<file path="src/rtl/video_ip_pkg.sv">
// Shared constants for the video IP family: pattern selects, RGB565 color bars,
// register addresses and the pattern-source FSM state type.
package video_ip_pkg;

  localparam logic [2:0] PAT_SOLID   = 3'd0;
  localparam logic [2:0] PAT_BARS    = 3'd1;
  localparam logic [2:0] PAT_RAMP    = 3'd2;
  localparam logic [2:0] PAT_CHECKER = 3'd3;
  localparam logic [2:0] PAT_COUNTER = 3'd4;

  localparam logic [15:0] RGB_WHITE   = 16'hFFFF;
  localparam logic [15:0] RGB_YELLOW  = 16'hFFE0;
  localparam logic [15:0] RGB_CYAN    = 16'h07FF;
  localparam logic [15:0] RGB_GREEN   = 16'h07E0;
  localparam logic [15:0] RGB_MAGENTA = 16'hF81F;
  localparam logic [15:0] RGB_RED     = 16'hF800;
  localparam logic [15:0] RGB_BLUE    = 16'h001F;
  localparam logic [15:0] RGB_BLACK   = 16'h0000;

  localparam logic [1:0] ADDR_CTRL    = 2'd0;
  localparam logic [1:0] ADDR_PATTERN = 2'd1;
  localparam logic [1:0] ADDR_COLOR   = 2'd2;
  localparam logic [1:0] ADDR_STATUS  = 2'd3;

  typedef enum logic {
    ST_IDLE   = 1'b0,
    ST_ACTIVE = 1'b1
  } src_state_t;

  // Bars run left to right in classic SMPTE-like order.
  function automatic logic [15:0] bar_color(input logic [2:0] idx);
    logic [15:0] c;
    case (idx)
      3'd0:    c = RGB_WHITE;
      3'd1:    c = RGB_YELLOW;
      3'd2:    c = RGB_CYAN;
      3'd3:    c = RGB_GREEN;
      3'd4:    c = RGB_MAGENTA;
      3'd5:    c = RGB_RED;
      3'd6:    c = RGB_BLUE;
      default: c = RGB_BLACK;
    endcase
    return c;
  endfunction

endpackage

</file>
<file path="src/rtl/video_pattern_pixel.sv">
// Combinational pixel generator: maps (sel, color, x, y, bar index, pixel index)
// to one RGB565 value.
module video_pattern_pixel
  import video_ip_pkg::*;
(
  input  logic [2:0]  sel,
  input  logic [15:0] color,
  input  logic [11:0] x,
  input  logic [11:0] y,
  input  logic [2:0]  bar_idx,
  input  logic [15:0] pix_idx,
  output logic [15:0] pixel
);

  // Only a few coordinate bits feed the ramp and checker patterns.
  logic unused_coords;
  assign unused_coords = ^{x[11:8], x[1:0], y[11:5], y[3:0]};

  always_comb begin
    pixel = color;
    case (sel)
      PAT_BARS:    pixel = bar_color(bar_idx);
      PAT_RAMP:    pixel = {x[7:3], x[7:2], x[7:3]};
      PAT_CHECKER: pixel = (x[4] ^ y[4]) ? color : ~color;
      PAT_COUNTER: pixel = pix_idx;
      default:     pixel = color;
    endcase
  end

endmodule

</file>
<file path="src/rtl/video_pattern_source.sv">
// Avalon-ST RGB565 test-frame source with Avalon-MM control/status registers.
// Optional frame-done interrupt enabled by defining VIDEO_PATTERN_IRQ_EN.
module video_pattern_source
  import video_ip_pkg::*;
#(
  parameter int WIDTH  = 320,
  parameter int HEIGHT = 240
) (
  input  logic        clk,
  input  logic        reset,
  input  logic        chipselect,
  input  logic [1:0]  address,
  input  logic        write,
  input  logic [31:0] writedata,
  input  logic        read,
  output logic [31:0] readdata,
  output logic        valid_out,
  input  logic        ready_in,
  output logic [15:0] data_out,
  output logic        startofpacket_out,
  output logic        endofpacket_out,
  output logic        irq_sender
);

  localparam logic [11:0] X_LAST   = 12'(WIDTH - 1);
  localparam logic [11:0] Y_LAST   = 12'(HEIGHT - 1);
  localparam logic [11:0] BAR_LAST = 12'(WIDTH / 8 - 1);

  src_state_t  state;
  logic        enable, single_shot;
  logic [2:0]  pat_sel, sh_sel;
  logic [15:0] color, sh_color;
  logic [15:0] frame_count;
  logic        irq_en, irq_pending;
  logic [11:0] x, y, bar_cnt;
  logic [2:0]  bar_idx;
  logic [15:0] pix_idx;
  logic [15:0] pixel;

  logic unused_wdata;
  assign unused_wdata = ^writedata[31:16];

  // Handshake: a pixel moves on every edge where valid_out and ready_in are both
  // high; while stalled the output register holds data/SOP/EOP unchanged.
  logic mm_wr, mm_rd, ctrl_wr, pat_wr, color_wr, status_wr;
  logic xfer, eop_xfer, load, busy;
  assign mm_wr     = chipselect & write;
  assign mm_rd     = chipselect & read;
  assign ctrl_wr   = mm_wr && (address == ADDR_CTRL);
  assign pat_wr    = mm_wr && (address == ADDR_PATTERN);
  assign color_wr  = mm_wr && (address == ADDR_COLOR);
  assign status_wr = mm_wr && (address == ADDR_STATUS);
  assign xfer      = valid_out & ready_in;
  assign eop_xfer  = xfer & endofpacket_out;
  assign load      = ~valid_out | ready_in;
  assign busy      = (state == ST_ACTIVE);

  logic        en_next;
  logic [15:0] fc_next;
  always_comb begin
    en_next = enable;
    if (eop_xfer && single_shot) en_next = 1'b0;
    if (ctrl_wr) en_next = writedata[0];
    fc_next = frame_count;
    if (eop_xfer) fc_next = frame_count + 16'd1;
    if (status_wr && writedata[0]) fc_next = 16'd0;
  end

  logic [31:0] rd_mux;
  always_comb begin
    rd_mux = '0;
    case (address)
      ADDR_CTRL:    rd_mux = {29'd0, single_shot, irq_en, enable};
      ADDR_PATTERN: rd_mux = {29'd0, pat_sel};
      ADDR_COLOR:   rd_mux = {16'd0, color};
      default:      rd_mux = {frame_count, 14'd0, irq_pending, busy};
    endcase
  end

  video_pattern_pixel u_pixel (
    .sel     (sh_sel),
    .color   (sh_color),
    .x       (x),
    .y       (y),
    .bar_idx (bar_idx),
    .pix_idx (pix_idx),
    .pixel   (pixel)
  );

`ifdef VIDEO_PATTERN_IRQ_EN
  logic pend_next, irq_en_next;
  always_comb begin
    irq_en_next = ctrl_wr ? writedata[1] : irq_en;
    pend_next   = irq_pending;
    if (status_wr && writedata[1]) pend_next = 1'b0;
    if (eop_xfer) pend_next = 1'b1;
  end

  always_ff @(posedge clk or negedge reset) begin
    if (!reset) begin
      irq_en      <= 1'b0;
      irq_pending <= 1'b0;
      irq_sender  <= 1'b0;
    end else begin
      irq_en      <= irq_en_next;
      irq_pending <= pend_next;
      irq_sender  <= pend_next & irq_en_next;
    end
  end
`else
  assign irq_en      = 1'b0;
  assign irq_pending = 1'b0;
  assign irq_sender  = 1'b0;
`endif

  always_ff @(posedge clk or negedge reset) begin
    if (!reset) begin
      state             <= ST_IDLE;
      enable            <= 1'b0;
      single_shot       <= 1'b0;
      pat_sel           <= '0;
      color             <= '0;
      frame_count       <= '0;
      sh_sel            <= '0;
      sh_color          <= '0;
      x                 <= '0;
      y                 <= '0;
      bar_cnt           <= '0;
      bar_idx           <= '0;
      pix_idx           <= '0;
      valid_out         <= 1'b0;
      data_out          <= '0;
      startofpacket_out <= 1'b0;
      endofpacket_out   <= 1'b0;
      readdata          <= '0;
    end else begin
      enable      <= en_next;
      frame_count <= fc_next;
      if (ctrl_wr)  single_shot <= writedata[2];
      if (pat_wr)   pat_sel     <= writedata[2:0];
      if (color_wr) color       <= writedata[15:0];
      readdata <= mm_rd ? rd_mux : '0;

      case (state)
        ST_IDLE: begin
          valid_out         <= 1'b0;
          startofpacket_out <= 1'b0;
          endofpacket_out   <= 1'b0;
          if (enable) begin
            sh_sel   <= pat_sel;
            sh_color <= color;
            x        <= '0;
            y        <= '0;
            bar_cnt  <= '0;
            bar_idx  <= '0;
            pix_idx  <= '0;
            state    <= ST_ACTIVE;
          end
        end
        ST_ACTIVE: begin
          if (eop_xfer) begin
            // Frame done: relatch config and restart counters right away so a
            // still-enabled source resumes after a single empty cycle.
            valid_out         <= 1'b0;
            startofpacket_out <= 1'b0;
            endofpacket_out   <= 1'b0;
            sh_sel            <= pat_sel;
            sh_color          <= color;
            x                 <= '0;
            y                 <= '0;
            bar_cnt           <= '0;
            bar_idx           <= '0;
            pix_idx           <= '0;
            if (!en_next) state <= ST_IDLE;
          end else if (load) begin
            valid_out         <= 1'b1;
            data_out          <= pixel;
            startofpacket_out <= (x == 12'd0) && (y == 12'd0);
            endofpacket_out   <= (x == X_LAST) && (y == Y_LAST);
            pix_idx           <= pix_idx + 16'd1;
            if (x == X_LAST) begin
              x       <= '0;
              bar_cnt <= '0;
              bar_idx <= '0;
              y       <= (y == Y_LAST) ? 12'd0 : y + 12'd1;
            end else begin
              x <= x + 12'd1;
              if (bar_cnt == BAR_LAST) begin
                bar_cnt <= '0;
                bar_idx <= bar_idx + 3'd1;
              end else begin
                bar_cnt <= bar_cnt + 12'd1;
              end
            end
          end
        end
        default: state <= ST_IDLE;
      endcase
    end
  end

endmodule

</file>
<file path="config.mk">
export PLATFORM = asap7
export DESIGN_NAME = video_pattern_source
export DESIGN_NICKNAME = d
export VERILOG_FILES = /design/src/rtl/video_ip_pkg.sv /design/src/rtl/video_pattern_pixel.sv /design/src/rtl/video_pattern_source.sv
export SDC_FILE = /design/constraint.sdc
export NUM_CORES = 1
export LEC_CHECK = 0
export BUFFER_PORTS_ARGS = -buffer_cell BUFx2_ASAP7_75t_R
export CAP_MARGIN = 30
export CORE_MARGIN = 1
export CORE_UTILIZATION = 40
export CORNER = BC
export DETAILED_ROUTE_END_ITERATION = 6
export PLACE_DENSITY = 0.63
export SYNTH_ARGS = -nofsm -noshare
export SYNTH_HDL_FRONTEND = slang
export SYNTH_SLANG_ARGS = --single-unit
</file>
<file path="constraint.sdc">
# times in ps, capacitances in fF
create_clock -name clk -period 260 [get_ports clk]
set_input_delay 13 -clock clk [delete_from_list [all_inputs] [get_ports clk]]
set_output_delay 13 -clock clk [all_outputs]
set_load 1 [all_outputs]
</file>
# After elaboration in Yosys (flattened, before gate mapping)
# Index checks and enable logic that the tools add are counted.
# Widths: inputs -> output; s select.
# classes
addsub,6
mul,0
div_mod_pow,0
order_cmp,0
eq_ne,21
n_shift,0
n_mux,53
bitwise_logic,10
n_reduce_logical,18
# op_table
operator,n
$mux 12,12
$mux 16,8
$pmux 16 s7,1
$pmux 32 s3,1
$pmux 12 s2,3
$pmux 16 s2,2
$pmux 16 s4,1
$add 12x1->12 const B,3
$add 16x1->16 const B,2
$mux 32,1
$logic_not 12->1,2
$mux 3,7
$not 16->16,1
$eq 12x6->1 const B,1
$eq 12x8->1 const B,1
$eq 12x9->1 const B,1
$eq 3x2->1 const B,4
$eq 3x3->1 const B,4
$pmux 3 s2,2
$mux 1,11
$reduce_and 3->1,3
$logic_and 1x1->1,8
$pmux 1 s2,4
$eq 3x1->1 const B,2
15 further kinds,23
# word_totals
register_bits,163
latchBits,0
mem_bits_rw,0
rom_bits,0
output_inout_bits,52
wordCells,126
memories,0

# Longest topological paths before layout
# Gate-level depths: netlist of run 1.
# depth
word_depth,8
ltp_mapped,8
depth_no_buf,6

# Hierarchy
# Synthesis of run 1 repeated with hierarchy kept, for this count alone.
# hier_totals
hier_cells,860
area_unflattened_um2,123.201
# modules_own_cells
mod,instances,cells_each,area_per_inst_um2
video_pattern_source,1,772,113.360
video_pattern_pixel,1,88,9.842

# Worst setup path before layout of run 1
# Ideal clock, no wire load.
# synth_timing
path_kind,register -> register
startpoint,register valid_out
endpoint,register frame_count[13]
setup_ps,14.6
t_arrival_ps,215.9
path_slack_ps,29.6
path_stages_with_launch,8
path_cell_list,DFFASRHQNx1 OR2x2 OR5x1 BUFx3 OR5x1 BUFx3 XOR2x2 AND2x4
# synth_via
elab_chain_len,3
# synth_rtl
item,line_no,source
start: declaration,video_pattern_source.sv:17,"output logic valid_out,"
start signal: assignment,video_pattern_source.sv:131,valid_out <= 1'b0;
start signal: assignment,video_pattern_source.sv:146,valid_out <= 1'b0;
start signal: assignment,video_pattern_source.sv:164,valid_out <= 1'b0;
$and 1x1->1,video_pattern_source.sv:53,assign xfer = valid_out & ready_in;
$and 1x1->1,video_pattern_source.sv:54,assign eop_xfer = xfer & endofpacket_out;
$reduce_bool 2->1 (no line),--,
end signal: assignment,video_pattern_source.sv:138,frame_count <= fc_next;
end: declaration,video_pattern_source.sv:33,logic [15:0] frame_count;
# No other way between the ends.
# A chain may end at the register's enable or synchronous reset.

# Worst setup path after layout of run 1
# layout_timing
startpoint,register endofpacket_out
endpoint,register frame_count[13]
# layout_via
elab_chain_len,2
# layout_rtl
item,line_no,source
start: declaration,video_pattern_source.sv:21,"output logic endofpacket_out,"
start signal: assignment,video_pattern_source.sv:179,endofpacket_out <= (x == X_LAST) && (y == Y_LAST);
$and 1x1->1,video_pattern_source.sv:54,
$reduce_bool 2->1 (no line),--,
# No other way between the ends.

==> flow_summary.json, run 1 <==
{
  "outcome": "finished, violations left",
  "violations": "hold timing",
  "setup_viol": 0,
  "fmax_mhz": 4110,
  "fin_worst_hold_slack_ps": -0.582,
  "synth_xor_area_share_pct": 2.35,
  "power.share.sequential_pct": 40.4,
  "fillCellCount": 1547,
  "grt.overflow.total": 0,
  "start_util_pct": 40.7,
  "reg2reg_slack_ps": 17,
  "wl_m4_um": 167,
  "drv_cap": 0,
  "vias": 8664,
  "grt_max_degree": 61,
  "ys_warn_count": 1,
  "die-area_um2": 381,
  "mostFrequentLayoutCells": "163 x DFFASRHQNx1, 163 x TIEHIx1, 159 x BUFx2",
  "design_area_um2": 149,
  "critPathCaptureType": "register",
  "syn2layout_area_growth_pct": 21.6,
  "critPathLaunchType": "register",
  "p_sw_share_pct": 35.5,
  "tightest_slew_ps": 134,
  "die_w_um": 19.5,
  "routabilityCongestion": 0.557,
  "ios": 92,
  "regToRegEndpoint": "frame_count[13]$_DFFE_PN0P_",
  "final_hold_viol_count": 1,
  "synthFlopType": "DFFASRHQNx1",
  "post-place-cells": 1167,
  "portBuffers": 74,
  "rsz0062_at_grt": "false",
  "pwr-share-clk_pct": 25.9,
  "fin_crit_ps": 243,
  "drt_wl_total_um": 2450,
  "finalCritPeriodShare_pct": 93.6,
  "worstSetupEndpoint": "frame_count[13]$_DFFE_PN0P_",
  "ir_worst_vdd_v": 0.00601,
  "critPathMaxFanout": 8,
  "async_reset_ff_share_pct": 100,
  "leakagePower_uw": 0.0704,
  "pre_cts_ws_ps": 19.6,
  "synth_seq_cells": 163,
  "insertion_delay_ps": 63,
  "dp_hpwl_um": 1690,
  "rr_worst_depth": 5,
  "vias_per_cell": 6.75,
  "synth-simple-area-share_pct": 24.6,
  "synth_comb_area_leader": "simple AND/OR/NAND/NOR gates",
  "yosysTopAreaCell": "DFFASRHQNx1",
  "core-area_um2": 301,
  "power_frac_comb_pct": 33.7,
  "worstSetupPathType": "reg -> reg",
  "fin_cells": 1284,
  "yosysTopAreaCellShare_pct": 50.4,
  "cp.arrival_ps": 293,
  "ys_types": 39,
  "place_area_um2": 138,
  "firstDrtPassIters": 6,
  "wl_m3_um": 1240,
  "p_sw_uw": 1210,
  "num_rows": 64,
  "cts_made_buffers": 17,
  "worstSetupStartpoint": "endofpacket_out$_DFFE_PN0P_",
  "cts_tree": "done",
  "synth-compound-area-share_pct": 16.0,
  "timing.rr.start": "endofpacket_out$_DFFE_PN0P_",
  "powerDensity_mw_per_mm2": 22800,
  "drt_iter0_drc": 275,
  "finalSetupTns_ps": 0,
  "route.detailed.drc": 0,
  "grt_pass1_vias": 7869,
  "diodes": 0,
  "fin_nets": 1183,
  "wl_per_cell_um": 1.91,
  "clockBufferDepth": 2,
  "track_usage_pct": 7.98,
  "max_slew_margin_pct": 58.1,
  "cp.required_ps": 310,
  "path_clk_slew_ps": 13,
  "slew_violations": 0,
  "die_h_um": 19.5,
  "setup_ws_ps": 16.6,
  "final_layout_size_suffix_gt1_share_pct": 28.5,
  "cts_max_level": 4,
  "synth_adder_area_share_pct": 0,
  "synthesis.area_um2": 123,
  "fin_skew_ps": 4.28,
  "cts_root_buf": "BUFx4",
  "internal-power_uw": 2200,
  "ctsResizeCount": 0,
  "antenna_left": 0,
  "hold_path.class": "in -> async",
  "ys_seq_area_share_pct": 50.4,
  "synthTopCellsByArea": "DFFASRHQNx1 50%, NOR2x1 4.7%, NAND2x1 4.1%",
  "avgSynthCellArea_um2": 0.149,
  "clock_sinks": 163,
  "syn_inst": 826,
  "wl_m2_um": 982,
  "grt_pass1_wl_um": 3970
}
==> synth_stat cells, types with 14 or more instances <==
cell and count:
AND2x2 23, AND3x1 53, AO21x1 55, AOI21x1 21, BUFx2 37, DFFASRHQNx1 163, INVx1 93, NAND2x1 57
NOR2x1 66, OA21x2 29, OAI21x1 20, OAI22x1 17, OR2x2 25, OR3x1 35, OR4x1 23, XOR2x2 14
==> critical path, stage by stage, from the launching register on <==
cell and delay, ps:
DFFASRHQNx1 54, OR2x2 26, OR5x1 50, OR5x1 53
XOR2x2 32, AND2x4 13
==> stage by stage <==
step	power [uW]	util [%]
2_1_floorplan	2280	-
3_3_place_gp	2480	45.6
3_5_place_dp	2490	45.6
4_1_cts	3420	49.5
5_1_grt	3510	49.5
6_report	3410	49.5
==> how the worst min path moves through the flow <==
stage | depth (start not counted) | to | slack, ps
floorplan | 0 | bar_cnt[0]$_DFFE_PN0P_ | -4
global placement | 2 | color[10]$_DFFE_PN0P_ | 28
detailed placement | 2 | color[10]$_DFFE_PN0P_ | 28
CTS | 4 | readdata[0]$_DFF_PN0_ | 0.2
global route | 5 | data_out[8]$_DFFE_PN0P_ | 0.7
finish | 5 | data_out[15]$_DFFE_PN0P_ | -0.6
==> power by group through the flow <==
| stage | sequential, uW | combinational (uW) | clock (uW) |
|---|---|---|---|
| after CTS | 1380 | 1150 | 893 |
| after global placement | 1390 | 1090 | 0 |
| after detailed placement | 1390 | 1100 | 0 |
| final | 1380 | 1150 | 883 |
| after global routing | 1390 | 1200 | 919 |
| after floorplan | 1320 | 967 | 0 |
==> layer usage <==
| metal | share of wire (%) | track usage [%] |
|---|---|---|
| M6 | 0 | 0 |
| M7 | 0 | 0 |
| M5 | 2.5 | 1.86 |
| M4 | 6.8 | 2.09 |
| M2 | 40 | 19.2 |
| M3 | 51 | 15.9 |
==> area by class of cell <==
cell class | instances | area (um^2) | share of cell area (%)
clock inverter | 8 | 0.962 | 0.645
tie | 164 | 7.17 | 4.81
sequential | 163 | 61.8 | 41.4
clock buffer | 24 | 4.55 | 3.05
timing repair buffer | 187 | 14.2 | 9.54
inverter | 93 | 4.07 | 2.73
tap | 128 | 3.73 | 2.50
multi-input combinational | 517 | 52.7 | 35.3
==> cell families (layout without fill, tap and decap cells) <==
logic type,count (synthesis),in the layout
AO/OA/AOI/OAI,174,174
flip-flops,163,163
AND/OR/NAND/NOR,325,325
other,2,164
XOR/XNOR,18,18
buffers and inverters,144,312
==> flip-flops by register name, summed over array words and instances, names as in the netlist, 3 cells and up <==
name / count
x: 12
sh_sel: 3
data_out: 16
pat_sel: 3
y: 12
readdata: 32
pix_idx: 16
sh_color: 16
frame_count: 16
bar_idx: 3
bar_cnt: 12
color: 16
==> timing repair <==
action	in CTS	in global routing
setup buffers	0	0
hold endpoints to repair	66	1
hold buffers	84	1
(Power assumes the default switching activity.)
==> run 2: changes to the inputs <==
--- a/config.mk
+++ b/config.mk
@@ -11,7 +11,7 @@
 export CORE_UTILIZATION = 40
 export CORNER = BC
 export DETAILED_ROUTE_END_ITERATION = 6
-export PLACE_DENSITY = 0.63
+export PLACE_DENSITY = 0.59
 export SYNTH_ARGS = -nofsm -noshare
 export SYNTH_HDL_FRONTEND = slang
 export SYNTH_SLANG_ARGS = --single-unit
==> run 2 against run 1 <==
Against the previous run:
- the flow now finishes without violations
- sequential power is essentially flat
- clock skew is essentially flat
- critical path depth is the same
- largest power group unchanged
- highest routed layer unchanged
==> flow_summary.json, run 2 (synthesis gave the netlist of run 1 again) <==
{
  "firstDrtPassIters": 4,
  "max_slew_margin_pct": 58.5,
  "rsz0062_at_grt": "false",
  "final_layout_size_suffix_gt1_share_pct": 28.6,
  "top_register": "readdata",
  "start_util_pct": 40.7,
  "multiInputGateArea_um2": 52.7,
  "antenna_left": 0,
  "die_h_um": 19.5,
  "finalCritPeriodShare_pct": 91.1,
  "fin_nets": 1186,
  "routabilityCongestion": 0.575,
  "cp_cell_sequence": "AND5x1 -> AND4x1 -> NOR2x2 -> OR3x1 -> OAI22x1",
  "final_hold_viol_count": 0,
  "mostFrequentLayoutCells": "163 x DFFASRHQNx1, 163 x TIEHIx1, 159 x BUFx2",
  "fin_crit_ps": 237,
  "insertion_delay_ps": 64,
  "cts_setup_buffers": 0,
  "seq_area_um2": 61.8,
  "fin_skew_ps": 4.26,
  "grt_pass1_vias": 7926,
  "min_delay_path_depth": 6,
  "clockBufferDepth": 2,
  "route.detailed.drc": 0,
  "track_usage_pct": 7.96,
  "reg2reg_slack_ps": 23,
  "ctsResizeCount": 0,
  "grt_max_degree": 43,
  "die-area_um2": 381,
  "cts_root_buf": "BUFx4",
  "drt_wl_total_um": 2450,
  "worstSetupPathType": "reg -> reg",
  "grt_pass1_wl_um": 3970,
  "dp_hpwl_um": 1690,
  "tightest_slew_ps": 133,
  "cp.required_ps": 307,
  "setup_viol": 0,
  "ir_worst_vdd_v": 0.00717,
  "clock_sinks": 163,
  "core-area_um2": 301,
  "num_rows": 64,
  "crit_slowest_cell": "DFFASRHQNx1",
  "vias_per_cell": 6.71,
  "portBuffers": 74,
  "critPathLaunchType": "register",
  "cts_max_level": 4,
  "utilization_pct": 49.7,
  "finalSetupTns_ps": 0,
  "powerDensity_mw_per_mm2": 22800,
  "grt.overflow.total": 0,
  "ios": 92,
  "hold_path.class": "in -> reg",
  "total_power_uw": 3410,
  "cts_made_buffers": 17,
  "holdBufCountCts": 86,
  "syn2layout_area_growth_pct": 22.1,
  "cp.arrival_ps": 284,
  "largest_register_ffs": 32,
  "cts_tree": "done",
  "diodes": 0,
  "drv_cap": 0,
  "critPathCaptureType": "register",
  "die_w_um": 19.5,
  "leakagePower_uw": 0.0709,
  "path_clk_slew_ps": 14,
  "outcome": "finished clean",
  "drt_iter0_drc": 283,
  "critPathMaxFanout": 8,
  "wl_per_cell_um": 1.90,
  "cpPeakStageDelay_ps": 49,
  "fmax_mhz": 4220,
  "fin_cells": 1287,
  "post-place-cells": 1169,
  "slew_violations": 0,
  "vias": 8636,
  "rr_worst_depth": 5,
  "fillCellCount": 1589
}
-- run 2: cell count changes in the layout (fill, tap and decap cells not counted), moves of 2 or more --
| cell | previous run | this run |
|---|---|---|
| BUFx12 | 1 | 3 |
| BUFx6f | 3 | 5 |
| BUFx8 | 5 | 1 |
| INVx3 | 1 | 3 |
| INVx4 | 3 | 1 |
| INVx5 | 3 | 5 |
-- run 2: cell type report --
type	instances	share of cell area (%)
flip-flops and latches	163	41.2
multi-input cells	517	35.2
repair buffers	190	9.74
tie cells	164	4.79
clock buffers	21	2.83
inverters	93	2.72
well taps	128	2.49
clock inverters	11	0.993
-- run 2: metal layers --
layer	global-route usage, %	up-vias	wire (um)
M1	-	3284	-
M2	19.0	4908	999
M3	16.2	373	1230
M4	2.09	71	155
M5	1.70	0	57
M6	0	0	0
M7	0	-	0
-- run 2: power by group --
group / switching (uW) / leakage [uW] / internal (uW) / total (uW)
Combinational: 556 / 0.0478 / 606 / 1160
Clock: 400 / 0.00487 / 488 / 888
Sequential: 270 / 0.0182 / 1090 / 1360
-- run 2: final timing paths --
| check | start | endpoint |
|---|---|---|
| max | x[9]$_DFFE_PN0P_ | y[9]$_DFFE_PN0P_ |
| min | read | readdata[1]$_DFF_PN0_ |
| max reg2reg | x[9]$_DFFE_PN0P_ | y[9]$_DFFE_PN0P_ |
| min reg2reg | sh_color[1]$_DFFE_PN0P_ | sh_color[1]$_DFFE_PN0P_ |
| max in group asynchronous | reset | bar_cnt[7]$_DFFE_PN0P_ |
| min in group asynchronous | reset | sh_color[7]$_DFFE_PN0P_ |
-- run 2: metrics by stage --
stage,instance area (um^2),hold slack [ps],setup WS [ps]
final,150,3.12,23.2
after global routing,150,2.05,16.9
after CTS,150,1.64,23.1
after detailed placement,138,27.9,27.5
after global placement,138,27.8,28.3
after floorplan,130,-3.90,29.6
-- run 2: critical path: cells and delay by family (launching register included) --
family | cells | cell delay [ps]
and+or+nand+nor | 4 | 148
DFF | 1 | 49
AOI/OAI and AO/OA | 1 | 20
==> run 3: changes to the inputs <==
--- a/config.mk
+++ b/config.mk
@@ -5,13 +5,16 @@
 export SDC_FILE = /design/constraint.sdc
 export NUM_CORES = 1
 export LEC_CHECK = 0
-export BUFFER_PORTS_ARGS = -buffer_cell BUFx2_ASAP7_75t_R
+export BUFFER_PORTS_ARGS = -buffer_cell BUFx4_ASAP7_75t_R
 export CAP_MARGIN = 30
+export CELL_PAD_IN_SITES_DETAIL_PLACEMENT = 1
+export CELL_PAD_IN_SITES_GLOBAL_PLACEMENT = 1
 export CORE_MARGIN = 1
 export CORE_UTILIZATION = 40
 export CORNER = BC
+export CTS_BUF_LIST = BUFx8_ASAP7_75t_R
 export DETAILED_ROUTE_END_ITERATION = 6
-export PLACE_DENSITY = 0.59
+export PLACE_DENSITY = 0.69
 export SYNTH_ARGS = -nofsm -noshare
 export SYNTH_HDL_FRONTEND = slang
 export SYNTH_SLANG_ARGS = --single-unit
==> run 3 against run 2 <==
Against the previous run:
- the run now ends with hold timing unresolved
- critical endpoint is now frame_count[13]$_DFFE_PN0P_
- critical path depth is the same
- worst setup slack worse by 6.1 ps
- clock-buffer cell count shrank 4
- clock power is 17% lower
- critical path type unchanged
==> flow_summary.json, run 3 (synthesis gave the netlist of run 1 again) <==
{
  "critPathMaxFanout": 8,
  "worstSetupPathType": "reg -> reg",
  "pre_cts_ws_ps": 22.0,
  "place_area_um2": 140,
  "violations": "hold timing",
  "powerDensity_mw_per_mm2": 22100,
  "vias": 8485,
  "drv_cap": 0,
  "ir_worst_vdd_v": 0.00720,
  "cp_cell_sequence": "OR2x2 -> OR5x1 -> OR5x1 -> XOR2x2 -> AND2x4",
  "design_area_um2": 148,
  "grt_pass1_wl_um": 4130,
  "fin_worst_hold_slack_ps": -1.34,
  "slew_violations": 0,
  "crit_slowest_cell": "OR5x1",
  "clock_sinks": 163,
  "critPathCaptureType": "register",
  "finalCritPeriodShare_pct": 93.4,
  "start_util_pct": 40.7,
  "max_slew_margin_pct": 56.2,
  "cts_setup_buffers": 0,
  "path_clk_slew_ps": 15,
  "routabilityCongestion": 0.551,
  "top_register": "readdata",
  "syn2layout_area_growth_pct": 20.9,
  "num_rows": 64,
  "finalSetupTns_ps": 0,
  "cp_common_cell": "OR5x1",
  "fin_crit_ps": 243,
  "mostFrequentLayoutCells": "163 x DFFASRHQNx1, 163 x TIEHIx1, 93 x INVx1",
  "grt_pass1_vias": 8084,
  "fmax_mhz": 4120,
  "wl_m4_um": 132,
  "insertion_delay_ps": 51,
  "leakagePower_uw": 0.0705,
  "tightest_slew_ps": 140,
  "cpPeakStageDelay_ps": 54,
  "wl_m2_um": 1080,
  "route.detailed.drc": 0,
  "outcome": "finished, violations left",
  "setup_viol": 0,
  "cts_made_buffers": 17,
  "utilization_pct": 49.2,
  "cp.arrival_ps": 280,
  "core-area_um2": 301,
  "largest_register_ffs": 32,
  "holdBufCountCts": 41,
  "critPathLaunchType": "register",
  "cts_max_level": 4,
  "cp.required_ps": 297,
  "cts_root_buf": "BUFx8",
  "setup_ws_ps": 17.1,
  "fin_skew_ps": 4.83,
  "dp_hpwl_um": 1810,
  "fin_nets": 1141,
  "diodes": 0,
  "vias_per_cell": 6.83,
  "clockBufferDepth": 2,
  "grt_max_degree": 46,
  "ctsResizeCount": 0,
  "final_hold_viol_count": 2,
  "die_w_um": 19.5,
  "grt.overflow.total": 0,
  "ios": 92,
  "wl_per_cell_um": 2.05,
  "final_layout_size_suffix_gt1_share_pct": 25.8,
  "drt_iter0_drc": 180,
  "hold_path.class": "in -> async",
  "die_h_um": 19.5,
  "portBuffers": 74,
  "fillCellCount": 2015,
  "die-area_um2": 381,
  "drt_wl_total_um": 2550,
  "firstDrtPassIters": 4,
  "track_usage_pct": 8.35,
  "antenna_left": 0,
  "wl_m3_um": 1270,
  "cts_tree": "done",
  "rsz0062_at_grt": "false"
}
[run 3: cell types whose count changed in the layout (fill, tap and decap cells not counted), sizes merged]
cell	previous run	this run
INV	102	103
CKINVDC	2	5
BUF	211	162
[run 3: critical path, delay by kind of cell (launching register included)]
family / cells / cell delay, ps
XOR/XNOR: 1 / 32
flip-flops: 1 / 52
AND/OR/NAND/NOR: 4 / 141
[run 3: power by group]
| part | internal, uW | switching, uW |
|---|---|---|
| Combinational | 620 | 538 |
| Clock | 338 | 403 |
| Sequential | 1090 | 285 |
| Total | 2050 | 1230 |
[run 3: metrics by stage]
| stage | power [uW] | std cells | hold WS, ps |
|---|---|---|---|
| floorplan | 2280 | 988 | -3.90 |
| global placement | 2530 | 1169 | 32.8 |
| detailed placement | 2540 | 1169 | 32.6 |
| CTS | 3290 | 1242 | 0.0239 |
| global route | 3390 | 1242 | 0.432 |
| finish | 3270 | 1242 | -1.34 |
[run 3: layout make-up]
class                           instances  area, um^2  share of cell area, %
Tap cell                              128        3.73                   2.52
Clock buffer                           17        2.97                   2.01
Sequential cell                       163        61.8                   41.7
Clock inverter                         15        2.46                   1.66
Inverter                               93        4.07                   2.74
Tie cell                              164        7.17                   4.84
Timing Repair Buffer                  145        13.4                   9.03
Multi-Input combinational cell        517        52.7                   35.5
[run 3: worst paths after layout]
path,from,to,slack [ps],cells after the start
worst min register to register,sh_color[13]$_DFFE_PN0P_,sh_color[13]$_DFFE_PN0P_,39,1
max in group asynchronous,reset,y[10]$_DFFE_PN0P_,206,3
min in group clk,write,pat_sel[2]$_DFFE_PN0P_,3,3
worst max register to register,frame_count[2]$_DFFE_PN0P_,frame_count[13]$_DFFE_PN0P_,17,5
worst min-delay path,reset,enable$_DFF_PN0_,-1,3
worst max-delay path,frame_count[2]$_DFFE_PN0P_,frame_count[13]$_DFFE_PN0P_,17,5
[run 3: layer usage]
| metal | global-route usage (%) | vias to the layer above | part of all wire, % |
|---|---|---|---|
| M7 | 0 | - | 0 |
| M6 | 0 | 0 | 0 |
| M5 | 1.86 | 0 | 2.4 |
| M4 | 2.38 | 71 | 5.2 |
| M3 | 16.5 | 284 | 50 |
| M2 | 20.2 | 4936 | 43 |
| M1 | - | 3194 | - |
